`config.mk`:
```
export PLATFORM = asap7
export DESIGN_NAME = cache_set_replacer
export DESIGN_NICKNAME = d
export VERILOG_FILES = /design/src/rtl/cache_repl_pkg.sv /design/src/rtl/repl_victim_select.sv /design/src/rtl/cache_set_replacer.sv
export SDC_FILE = /design/constraint.sdc
export NUM_CORES = 1
export LEC_CHECK = 0
export ABC_CLOCK_PERIOD_IN_PS = 2040
export BUFFER_PORTS_ARGS = -buffer_cell BUFx2_ASAP7_75t_R
export CORE_MARGIN = 1
export CORE_UTILIZATION = 54
export CORNER = TC
export DETAILED_ROUTE_END_ITERATION = 10
export MAX_ROUTING_LAYER = M5
export PLACE_DENSITY_LB_ADDON = 0.1
export REMOVE_ABC_BUFFERS = 1
export SLEW_MARGIN = 0
export SYNTH_ARGS = -nofsm -noshare
export SYNTH_HDL_FRONTEND = slang
export SYNTH_SLANG_ARGS = --single-unit
```
`constraint.sdc`:
```
# times in ps, capacitances in fF
create_clock -name clk -period 2040 [get_ports clk]
set_input_delay 102 -clock clk [delete_from_list [all_inputs] [get_ports clk]]
set_output_delay 102 -clock clk [all_outputs]
set_load 0.5 [all_outputs]
```
`src/rtl/cache_repl_pkg.sv`:
```
// cache_repl_pkg: shared types and helpers for the cache set replacement engine.
package cache_repl_pkg;

    typedef enum {POL_LRU, POL_FIFO} repl_policy_e;

    typedef enum logic [1:0] {IDLE, OFFER, WAIT_FILL} repl_state_e;

    function automatic logic is_onehot(input logic [31:0] v);
        return (v != 32'd0) && ((v & (v - 32'd1)) == 32'd0);
    endfunction

endpackage

```
`src/rtl/repl_victim_select.sv`:
```
// repl_victim_select: combinational victim pick from ages, valid, dirty and lock bits.
module repl_victim_select
    import cache_repl_pkg::*;
#(
    parameter int NUM_WAYS      = 4,
    parameter int COUNTER_WIDTH = 8,
    parameter bit DIRTY_AWARE   = 1'b1
) (
    input  logic [NUM_WAYS*COUNTER_WIDTH-1:0] ages_i,
    input  logic [NUM_WAYS-1:0]               valid_i,
    input  logic [NUM_WAYS-1:0]               dirty_i,
    input  logic [NUM_WAYS-1:0]               lock_i,
    output logic [NUM_WAYS-1:0]               way_o,
    output logic                              dirty_o,
    output logic                              none_o
);

    localparam int IW = $clog2(NUM_WAYS);

    logic [COUNTER_WIDTH-1:0] age [NUM_WAYS];
    logic                     free_found, o_found, s_found, use_s;
    logic [IW-1:0]            f_idx, o_idx, s_idx, pick;

    // O is the oldest unlocked way, S the oldest unlocked way other than O
    always_comb begin
        for (int i = 0; i < NUM_WAYS; i++) age[i] = ages_i[i*COUNTER_WIDTH +: COUNTER_WIDTH];
        free_found = 1'b0;
        f_idx      = '0;
        for (int i = NUM_WAYS - 1; i >= 0; i--)
            if (!valid_i[i] && !lock_i[i]) begin
                free_found = 1'b1;
                f_idx      = IW'(i);
            end
        o_found = 1'b0;
        o_idx   = '0;
        for (int i = 0; i < NUM_WAYS; i++)
            if (!lock_i[i] && (!o_found || age[i] > age[o_idx])) begin
                o_found = 1'b1;
                o_idx   = IW'(i);
            end
        s_found = 1'b0;
        s_idx   = '0;
        for (int i = 0; i < NUM_WAYS; i++)
            if (!lock_i[i] && o_found && IW'(i) != o_idx && (!s_found || age[i] > age[s_idx])) begin
                s_found = 1'b1;
                s_idx   = IW'(i);
            end
        use_s   = DIRTY_AWARE && dirty_i[o_idx] && s_found && !dirty_i[s_idx];
        pick    = free_found ? f_idx : use_s ? s_idx : o_idx;
        none_o  = !o_found;
        way_o   = none_o ? '0 : (NUM_WAYS'(1) << pick);
        dirty_o = !none_o && valid_i[pick] && dirty_i[pick];
    end

endmodule

```
`src/rtl/cache_set_replacer.sv`:
```
// cache_set_replacer: per-set rank table (LRU or FIFO) with a victim request/ack/fill handshake.
module cache_set_replacer
    import cache_repl_pkg::*;
#(
    parameter int NUM_WAYS      = 4,
    parameter int COUNTER_WIDTH = 8,
    parameter int POLICY        = 0,
    parameter bit DIRTY_AWARE   = 1'b1
) (
    input  logic                              clk,
    input  logic                              rst,
    input  logic                              access_valid,
    input  logic [NUM_WAYS-1:0]               access_way,
    input  logic                              fill_valid,
    input  logic [NUM_WAYS-1:0]               fill_way,
    input  logic [NUM_WAYS-1:0]               valid_in,
    input  logic [NUM_WAYS-1:0]               dirty_in,
    input  logic [NUM_WAYS-1:0]               lock_in,
    input  logic                              victim_req,
    input  logic                              victim_ack,
    output logic                              victim_valid,
    output logic [NUM_WAYS-1:0]               victim_way,
    output logic                              victim_dirty,
    output logic                              victim_none,
    output logic                              busy,
    output logic [NUM_WAYS*COUNTER_WIDTH-1:0] age_o,
    output logic                              err_onehot
);

    localparam bit LRU = (POLICY == int'(POL_LRU));

    logic [COUNTER_WIDTH-1:0] age_q [NUM_WAYS];
    logic [COUNTER_WIDTH-1:0] age_d [NUM_WAYS];
    repl_state_e              state_q, state_d;
    logic [NUM_WAYS-1:0]      vway_q, vway_d;
    logic                     vdirty_q, vdirty_d, vnone_q, vnone_d, err_q, err_d;
    logic                     acc_ok, fill_ok, ev;
    logic [NUM_WAYS-1:0]      ev_way, sel_way;
    logic [COUNTER_WIDTH-1:0] ev_age;
    logic                     sel_dirty, sel_none;

    repl_victim_select #(
        .NUM_WAYS     (NUM_WAYS),
        .COUNTER_WIDTH(COUNTER_WIDTH),
        .DIRTY_AWARE  (DIRTY_AWARE)
    ) u_sel (
        .ages_i (age_o),
        .valid_i(valid_in),
        .dirty_i(dirty_in),
        .lock_i (lock_in),
        .way_o  (sel_way),
        .dirty_o(sel_dirty),
        .none_o (sel_none)
    );

    assign acc_ok  = access_valid && is_onehot(32'(access_way));
    assign fill_ok = fill_valid && is_onehot(32'(fill_way));
    // a fill in the same cycle always wins over an access, even a malformed one
    assign ev      = fill_ok || (!fill_valid && acc_ok && LRU);
    assign ev_way  = fill_ok ? fill_way : access_way;
    assign err_d   = (access_valid && !acc_ok) || (fill_valid && !fill_ok);

    always_comb begin
        ev_age = '0;
        for (int i = 0; i < NUM_WAYS; i++) if (ev_way[i]) ev_age = age_q[i];
        for (int i = 0; i < NUM_WAYS; i++)
            age_d[i] = !ev ? age_q[i] :
                       ev_way[i] ? '0 :
                       (age_q[i] < ev_age) ? age_q[i] + COUNTER_WIDTH'(1) : age_q[i];
    end

    always_comb begin
        state_d  = state_q;
        vway_d   = vway_q;
        vdirty_d = vdirty_q;
        vnone_d  = vnone_q;
        if (state_q == IDLE && victim_req) begin
            state_d  = OFFER;
            vway_d   = sel_way;
            vdirty_d = sel_dirty;
            vnone_d  = sel_none;
        end else if (state_q == OFFER && victim_ack)
            state_d = vnone_q ? IDLE : WAIT_FILL;
        else if (state_q == WAIT_FILL && fill_valid && fill_way == vway_q)
            state_d = IDLE;
    end

    always_ff @(posedge clk or posedge rst) begin
        if (rst) begin
            for (int i = 0; i < NUM_WAYS; i++) age_q[i] <= COUNTER_WIDTH'(i);
            state_q  <= IDLE;
            vway_q   <= '0;
            vdirty_q <= 1'b0;
            vnone_q  <= 1'b0;
            err_q    <= 1'b0;
        end else begin
            for (int i = 0; i < NUM_WAYS; i++) age_q[i] <= age_d[i];
            state_q  <= state_d;
            vway_q   <= vway_d;
            vdirty_q <= vdirty_d;
            vnone_q  <= vnone_d;
            err_q    <= err_d;
        end
    end

    for (genvar i = 0; i < NUM_WAYS; i++) begin : g_age
        assign age_o[i*COUNTER_WIDTH +: COUNTER_WIDTH] = age_q[i];
    end

    assign victim_valid = (state_q == OFFER);
    assign victim_way   = victim_valid ? vway_q : '0;
    assign victim_dirty = victim_valid && vdirty_q;
    assign victim_none  = victim_valid && vnone_q;
    assign busy         = (state_q != IDLE);
    assign err_onehot   = err_q;

endmodule

```
### Yosys cells after proc, flatten, opt, wreduce, memory -nomap -nowiden

Cells that the tools add are included.

| cells by class | value |
|---|---|
| reduce and logical (&&, ||, !) cells | 77 |
| shift operators | 1 |
| bitwise logic cells | 6 |
| $add $sub $neg | 6 |
| mux-type cells | 63 |
| magnitude comparators | 16 |
| equality and inequality tests | 6 |

Operators with widths:

| kind | count |
|---|---|
| 2-to-1 mux 8 bit | 20 |
| bitwise AND 4 x 32 -> 32 bit | 2 |
| binary-select mux 8 bit (select 2 bit) | 4 |
| zero test 32 bit | 2 |
| greater-than comparator 8 bit | 5 |
| logical AND 1 bit | 35 |
| adder 8 x 1 -> 8 bit (second input constant) | 4 |
| less-than comparator 8 bit | 4 |
| 2-to-1 mux 2 bit | 14 |
| zero test 1 bit | 18 |
| 2-to-1 mux 1 bit | 18 |
| greater-or-equal comparator 3 bit (second input constant) | 4 |
| 2-to-1 mux 4 bit | 3 |
| nonzero test 2 bit | 6 |
| subtractor 4 x 1 -> 5 bit (second input constant) | 2 |
| less-than comparator 2 x 3 -> 1 bit (second input constant) | 3 |
| binary-select mux 1 bit (select 2 bit) | 4 |
| logical OR 1 bit | 8 |
| AND reduction 2 bit | 4 |
| nonzero test 4 bit | 2 |
| inverter 1 -> 3 bit | 2 |
| inverter 2 -> 3 bit | 2 |
| == test 4 bit | 1 |
| inequality test 2 bit (first input constant) | 2 |
| 6 further kinds | 6 |

| word-level totals | value |
|---|---|
| flip-flop bits (word level) | 41 |
| output and inout bits | 41 |
| input bits | 26 |
| word-level logic and storage cells | 184 |

### Longest topological paths before layout

Gate-level depths: netlist (run 1).

| logic depth | value |
|---|---|
| depth after elaboration | 53 |
| gate-level depth with buffers | 36 |
| depth with buffers taken out | 28 |

### Modules after synthesis

Synthesis (run 1) repeated with hierarchy kept, for this count alone.

| unflattened totals | value |
|---|---|
| cell total of the unflattened synthesis | 1032 |
| area, all modules | 121.451 µm² |

Modules (own cells, without submodules):

| module | cells each | area each (µm²) | times used | seq. area each (µm²) |
|---|---|---|---|---|
| cache_set_replacer | 526 | 67.389 | 1 | 15.542 |
| repl_victim_select | 506 | 54.063 | 1 | 0.000 |

### Worst setup path after synthesis (run 1)

Ideal clock, no wire load.

| path | value |
|---|---|
| path type | flip-flop to flip-flop |
| start point | reg age_q, in the netlist age_o[12] |
| end point | reg vdirty_q |
| buffers on the path | 7 |
| arrival | 1081.2 ps |
| clock period less this slack | 1089.9 ps |
| setup slack | 950.1 ps |
| stages on the path, launching flop included | 35 |
| cell sequence | DFFASRHQNx1 BUFx2 XNOR2x2 AND4x1 AO221x1 BUFx6f OAI21x1 BUFx3 AO21x1 OAI22x1 AOI22x1 OA21x2 BUFx4f OA211x2 OR4x1 AO32x1 AOI211x1 OR3x1 BUFx6f BUFx3 AOI22x1 OR4x1 OR3x1 AOI211x1 OAI21x1 BUFx6f AO21x1 XNOR2x2 AND5x2 AO221x2 AOI211x1 OA211x2 OR2x2 AO221x1 AO32x1 |

| between the ends | value |
|---|---|
| longest elaborated chain between the ends | 53 |
| elaborated cells between the ends (all ways) | 78 |
| those cells by class | order compare (5); eq/ne (3); mux (35); bitwise (4); reduce/logical (31) |

Ends and longest elaborated chain:

| what | RTL line | RTL |
|---|---|---|
| start, declared | cache_set_replacer.sv:32 | `logic [COUNTER_WIDTH-1:0] age_q [NUM_WAYS];` |
| greater-than comparator 8 bit | repl_victim_select.sv:37, repl_victim_select.sv:44 |  |
| logical OR 1 bit | repl_victim_select.sv:37 | `if (!lock_i[i] && (!o_found \|\| age[i] > age[o_idx])) begin` |
| logical AND 1 bit | repl_victim_select.sv:37 |  |
| 2-to-1 mux 1 bit | repl_victim_select.sv:37 |  |
| inverter 1 -> 3 bit (implied by the code) | repl_victim_select.sv:37 |  |
| binary-select mux 8 bit (select 2 bit) | repl_victim_select.sv:37 |  |
| 2-to-1 mux 8 bit (implied by the code) (2 in a row) | repl_victim_select.sv:37 |  |
| greater-than comparator 8 bit | repl_victim_select.sv:37 |  |
| [35 not listed] | -- |  |
| 2-to-1 mux 1 bit (implied by the code) | repl_victim_select.sv:48 | `use_s = DIRTY_AWARE && dirty_i[o_idx] && s_found && !dirty_i[s_idx];` |
| zero test 1 bit | repl_victim_select.sv:48 |  |
| logical AND 1 bit | repl_victim_select.sv:48 |  |
| 2-to-1 mux 2 bit (2 in a row) | repl_victim_select.sv:49 | `pick = free_found ? f_idx : use_s ? s_idx : o_idx;` |
| binary-select mux 1 bit (select 2 bit) | repl_victim_select.sv:52 | `dirty_o = !none_o && valid_i[pick] && dirty_i[pick];` |
| 2-to-1 mux 1 bit (implied by the code) | repl_victim_select.sv:52 |  |
| logical AND 1 bit | repl_victim_select.sv:52 |  |
| logical AND 1 bit * | repl_victim_select.sv:52 |  |
| end signal, assigned | cache_set_replacer.sv:100 | `vdirty_q <= vdirty_d;` |
| end, declared | cache_set_replacer.sv:36 | `logic vdirty_q, vdirty_d, vnone_q, vnone_d, err_q, err_d;` |

Mark *: on every way between the ends. The rest lies on a longest branch, timed or not. The select of a mux whose other input is x is not followed.
A chain may end at the register's enable or synchronous reset.

### Worst setup path after layout (run 1)

| path | value |
|---|---|
| start point | reg age_q, in the netlist age_o[9] |
| end point | reg vdirty_q |

Same word-level chain as after synthesis.

==> results of run 1 <==
[worst max-delay path by stage]
stage / from / end / slack (ps) / cells past startpoint
3_3_place_gp: age_o[9] / vdirty_q / 705 / 28
3_5_place_dp: age_o[9] / vdirty_q / 677 / 28
5_1_grt: age_o[9] / vdirty_q / 610 / 28
4_1_cts: age_o[9] / vdirty_q / 673 / 28
6_report: age_o[9] / vdirty_q / 645 / 28
2_1_floorplan: age_o[9] / vdirty_q / 791 / 28
[through the flow]
step	std cells	power (µW)
finish	906	305
global route	906	315
CTS	906	302
detailed placement	898	287
global placement	898	285
floorplan	739	252
[cell usage after synthesis (all sizes together) (2+ instances only)]
master     count  area [µm²]
AO21          74        6.49
INV           67        3.12
NAND2         65        5.69
BUF           56        5.19
AND2          49        4.29
AND3          44        3.85
DFFASRHQN     41        15.5
OA211         41        4.78
OA21          40        4.08
OR3           34        2.97
XNOR2         33        5.34
OAI21         28        3.27
MAJ           25        3.28
OR2           25        2.19
NOR2          20        1.75
AOI21         14        1.63
AO221         12        1.76
AO22          11        1.44
AO32          10        1.18
AND4           9       0.933
OAI22          9        1.31
OR4            8       0.816
OA22           6       0.875
AO211          5        1.17
AOI211         5       0.875
NOR3           5       0.802
AOI221         3       0.612
AOI22          3       0.437
OA222          3       0.525
XOR2           3       0.481
OA31           2       0.437
[power by group through the flow]
stage               Clock [µW]  Combinational [µW]  Sequential [µW]
global route              15.4                 254             45.9
CTS                       14.5                 242             45.0
floorplan                    0                 211             40.9
finish                    14.5                 245             45.5
detailed placement           0                 242             45.6
global placement             0                 240             45.3
[cell type report]
| type | instances | share of cell area [%] |
|---|---|---|
| inverters | 67 | 3.36 |
| clock buffers | 5 | 0.549 |
| well taps | 92 | 2.89 |
| tie cells | 41 | 1.93 |
| clock inverters | 3 | 0.283 |
| multi-input cells | 590 | 69.0 |
| repair buffers | 67 | 5.27 |
| flip-flops and latches | 41 | 16.7 |
[registers in the layout, summed over array words and instances, names as in the netlist]
name / count
age_o: 32
err_onehot: 1
state_q: 2
vdirty_q: 1
vnone_q: 1
vway_q: 4
[logic make-up (layout without fill, tap and decap cells)]
family                   count (synthesis)  count (layout)  synth area share, %
AO/OA/AOI/OAI                          267             267                 35.4
AND/OR/NAND/NOR                        262             262                 27.1
buffers and inverters                  123             142                 9.45
flip-flops                              41              41                 17.7
XOR/XNOR                                36              36                 6.61
adder cells (fa/ha/maj)                 25              25                 3.73
other                                    1              41               0.0497
[layer usage]
layer | share of wire (%) | global-route usage, % | vias to the layer above
M2 | 34 | 29.9 | 4212
M4 | 11 | 2.80 | 79
M7 | 0 | - | -
M1 | - | - | 2768
M5 | 3.0 | 3.04 | 0
M6 | 0 | - | 0
M3 | 52 | 29.4 | 658
[critical path: cells and delay by family, from the launching register on]
kind	cells	cell delay, ps
AOI/OAI and AO/OA	20	918
and+or+nand+nor	6	289
DFF	1	106
buffers and inverters	1	43
xor gates and xnor gates	1	24
==> out/qor.csv, run 1 <==
stage,metric,value,unit
finish,Sequential Area,15.5,µm²
route,M3 routed WL,1250,µm
route,Remaining DRCs,0,
clock_network,Clock Tree Buf Depth,2,
clock_network,H-Tree Depth,2,
worst_setup_path,flop-to-flop setup slack,645,ps
worst_setup_path,Worst setup EP type,register,
worst_setup_path,startpoint types,register,
timing,Fin. Hold Viols,0,
synth,syn avg cell area,0.117,µm²
finish,# fillers,908,
synth,ys async rst share,100,%
finish,post-route cell area,92.9,µm²
synth,Post-Syn Area,88.0,µm²
finish,Final #Nets,839,
placed_design,PortBufs,66,
hold_path,worst hold path cell count,2,
clock_network,# hold bufs at CTS,0,
timing,Worst-Margin Slew,166,ps
die,Die Y,14.8,µm
placed_design,GP Congestion,0.692,
placed_design,DPL Wire Length,1900,µm
hold_path,WHS Endpoint,state_q[1],
timing,Max Clk Rate,717,MHz
route,Vias per Instance,8.52,
worst_setup_path,"Worst Path Class, Setup",register to register,
finish,ANT cells,0,
die,I/O Pins,67,
placed_design,Post-DP Area,92.1,µm²
die,Core Region,158,µm²
worst_setup_path,CP peak stage delay,106,ps
clock_network,CTS resizes,0,
finish,most frequent cells in the layout,"AO21x1, BUFx2, NAND2x1, INVx1, AND2x2",
placed_design,setup slack at placement,677,ps
finish,layout cell share with drive strength beyond 1,39.3,%
synth,"Seq/Total Area, Yosys",17.7,%
synth,yosys warns,1,
route,drt total wl,2430,µm
clock_network,post-CTS setup buffer count,0,
pwr,Seq pwr share,14.9,%
pwr,combinational power share,80.3,%
timing,max-slew violations,0,
timing,Hold Slack,61.8,ps
finish,Finished Core Util,58.9,%
clock_network,total CTS buffers,5,
timing,post-route clock skew,3.83,ps
grt,number of global-route vias before repair,6790,
finish,Multi-input gate area,64.1,µm²
route,1st-iter DRT viols,246,
route,DR vias,7717,
pwr,Clock Power Share,4.8,%
route,"antenna viol nets, final",0,
clock_network,CTS tree,built,
pwr,PwrDens,3280,nW/µm²
grt,first-pass GRT wire length,3650,µm
synth,"Distinct cells, synth",46,
die,# rows,46,
clock_network,Root Buffer,BUFx4,
clock_network,"CTS clk-pin slew, worst paths",29,ps
clock_network,CTS Sinks,41,
timing,RSZ-0062 raised after global routing,false,
worst_setup_path,WP data required,2098,ps
die,Die Wd,14.8,µm
timing,Final WS setup,645,ps
grt,grt ovf,0,
worst_setup_path,r2r endpoint,vdirty_q,
worst_setup_path,Critical R2R Launch,age_o[9],
die,Starting Density,55.8,%
pwr,static leakage,0.0747,µW
hold_path,worst hold path type,input port to register,
worst_setup_path,CP Max Fanout,21,
pwr,Worst VDD drop,0.000928,V
finish,Area Overhead vs Synth,5.59,%
timing,worst relative slew slack,48.2,%
finish,"commonest non-fill, non-tap cell in the layout",AO21x1,
route,WL/cell,2.68,µm
synth,ys flop type,DFFASRHQNx1,
hold_path,hold_sp,victim_ack,
worst_setup_path,R2R depth,28,
pwr,switching portion of total power,50.1,%
pwr,Sw Pwr,153,µW
clock_network,clock latency on the worst-skew pair,61,ps
grt,Total GRT Usage,17.6,%
run,Max-Cap Viols,0,
route,Pre-Repair DR Iteration Count,4,
timing,# setup viols final,0,
route,M4 routed WL,273,µm
synth,Mapped Cells,755,
synth,number of synthesized register bits,41,
die,die area,218,µm²
grt,largest net degree at the start of global routing,42,
status,status,"finished, final reports clean",
timing,min Tclk post-route,1395,ps
timing,Sum Neg Setup Slack,0,ps
worst_setup_path,Worst path slowest cell,DFFASRHQNx1,
worst_setup_path,"Data arrival, critical path",1453,ps
pwr,internal power,152,µW
route,M2 Wirelength,829,µm
timing,final period utilization,68.4,%
(Power assumes the default switching activity.)
==> inputs of run 2 (changes only) <==
- ABC_CLOCK_PERIOD_IN_PS: 2040 -> 1140
- clock period: 2040 -> 1140 ps (I/O delays scaled with it)
==> out/qor.csv, run 2 (synthesis results as in run 1) <==
stage,metric,value,unit
timing,max-slew violations,0,
die,Core Region,158,µm²
timing,# setup viols final,0,
timing,worst relative slew slack,58.4,%
worst_setup_path,"Data arrival, critical path",1171,ps
route,"antenna viol nets, final",0,
worst_setup_path,CP peak stage delay,77,ps
grt,GR M4 Demand/Resource,2.55,%
clock_network,"CTS clk-pin slew, worst paths",31,ps
worst_setup_path,flop-to-flop setup slack,15,ps
die,die area,218,µm²
finish,Multi-input gate area,64.6,µm²
grt,GR peak layer,M2,
timing,Sum Neg Setup Slack,0,ps
die,I/O Pins,67,
route,WL/cell,2.50,µm
route,Pre-Repair DR Iteration Count,4,
route,1st-iter DRT viols,198,
placed_design,DPL Wire Length,1950,µm
finish,"commonest non-fill, non-tap cell in the layout",BUFx3,
pwr,Seq pwr share,11.3,%
placed_design,setup slack at placement,-3.12,ps
die,Die Wd,14.8,µm
timing,Fin. Hold Viols,0,
timing,Max Clk Rate,889,MHz
pwr,Worst VDD drop,0.00174,V
clock_network,CTS Sinks,41,
worst_setup_path,R2R depth,32,
pwr,PwrDens,6080,nW/µm²
finish,Sequential Area,15.5,µm²
worst_setup_path,startpoint types,register,
worst_setup_path,Critical Path Sink,vdirty_q,
route,drt total wl,2490,µm
clock_network,CTS tree,built,
worst_setup_path,CP Max Fanout,8,
route,Remaining DRCs,0,
finish,ANT cells,0,
timing,Final WS setup,14.8,ps
worst_setup_path,CP most frequent cell,OA211x2,
clock_network,H-Tree Depth,2,
finish,Area Overhead vs Synth,15.4,%
worst_setup_path,CP startpoint,age_o[14],
placed_design,PortBufs,66,
die,# rows,46,
timing,min Tclk post-route,1125,ps
grt,grt M2 use,29.6,%
pwr,internal power,322,µW
worst_setup_path,Critical R2R Launch,age_o[14],
worst_setup_path,Worst setup EP type,register,
grt,Total GRT Usage,17.4,%
clock_network,clock latency on the worst-skew pair,61,ps
finish,most frequent cells in the layout,"BUFx3, AO21x1, BUFx2, NAND2x1, INVx1",
pwr,Sw Pwr,296,µW
hold_path,hold_sp,victim_ack,
pwr,switching portion of total power,47.8,%
hold_path,worst hold path cell count,2,
die,Die Y,14.8,µm
timing,Worst-Margin Slew,133,ps
placed_design,GP Congestion,0.702,
hold_path,worst hold path type,input port to register,
clock_network,Root Buffer,BUFx4,
route,DR vias,8129,
worst_setup_path,Worst path slowest cell,DFFASRHQNx1,
status,status,"finished, final reports clean",
clock_network,total CTS buffers,5,
grt,M3 GRT Util,29.4,%
worst_setup_path,"CP delay by family, top",compound AO/OA/AOI/OAI gates,
timing,post-route clock skew,5.05,ps
pwr,Clock Power Share,4.3,%
grt,largest net degree at the start of global routing,42,
route,Vias per Instance,8.17,
grt,first-pass GRT wire length,3660,µm
worst_setup_path,WP data required,1186,ps
worst_setup_path,r2r endpoint,vdirty_q,
pwr,static leakage,0.0887,µW
pwr,combinational power share,84.4,%
grt,grt ovf,0,
finish,max FFs per register,32,
worst_setup_path,"Worst Path Class, Setup",register to register,
finish,# fillers,887,
run,Max-Cap Viols,0,
worst_setup_path,cell depth of the worst setup path,32,
finish,layout cell share with drive strength beyond 1,45.5,%
clock_network,Clock Tree Buf Depth,2,
grt,number of global-route vias before repair,7064,
worst_setup_path,CP Buf/Inv Count,5,
finish,Final #Nets,928,
die,Starting Density,55.8,%
timing,final period utilization,98.7,%
==> run 2: cell types whose count changed in the layout (fill, tap and decap cells not counted), sizes merged <==
| cell | delta |
|---|---|
| BUF | +86 |
| AOI21 | +1 |
| CKINVDC | +1 |
| INV | -1 |
| OA21 | +1 |
| OA31 | +1 |
==> run 2: how the worst min path moves through the flow <==
stage          slack (ps)    endpoint
3_3_place_gp           65     vnone_q
3_5_place_dp           67     vnone_q
2_1_floorplan          61     vnone_q
4_1_cts                16  err_onehot
6_report               15  state_q[1]
5_1_grt                13  state_q[1]
==> run 2: stage by stage <==
stage	hold slack, ps	utilization, %	instance area (µm²)	total power (µW)	instances
finish	15.0	64.4	102	618	995
global route	12.7	64.4	102	634	995
global placement	65.1	61.4	96.7	539	949
detailed placement	67.1	61.4	96.7	544	949
CTS	15.8	62.9	99.1	579	971
floorplan	61.0	-	84.5	451	739
==> run 2: timing repair <==
item | 4_1_cts | 5_1_grt
cloned | 0 | 5
hold endpoints to repair | 0 | 0
setup buffers | 14 | 19
hold buffers | 0 | 0
endpoints found under the setup margin | 1 | 4
resized for setup | 0 | 5
pin swaps | 4 | 13
==> run 2: power by group through the flow <==
stage | logic [µW] | registers [µW] | clock network (µW)
2_1_floorplan | 378 | 73.2 | 0
3_3_place_gp | 468 | 70.4 | 0
3_5_place_dp | 473 | 70.8 | 0
4_1_cts | 483 | 69.4 | 26.7
5_1_grt | 536 | 70.7 | 28.1
6_report | 522 | 69.6 | 26.5
==> run 2: area by class of cell <==
class                      count  area share (%)
clock buffer                   5           0.503
clock inverter                 3           0.503
tie                           41            1.77
inverter                      67            3.07
tap                           92            2.64
timing repair buffer         153            12.6
multi-input combinational    593            63.6
sequential                    41            15.3
==> run 2: routing by layer <==
| metal | up-vias | routed length [µm] |
|---|---|---|
| M7 | - | 0 |
| M6 | 0 | 0 |
| M5 | 0 | 95 |
| M4 | 91 | 296 |
| M3 | 670 | 1260 |
| M2 | 4413 | 830 |
| M1 | 2955 | - |
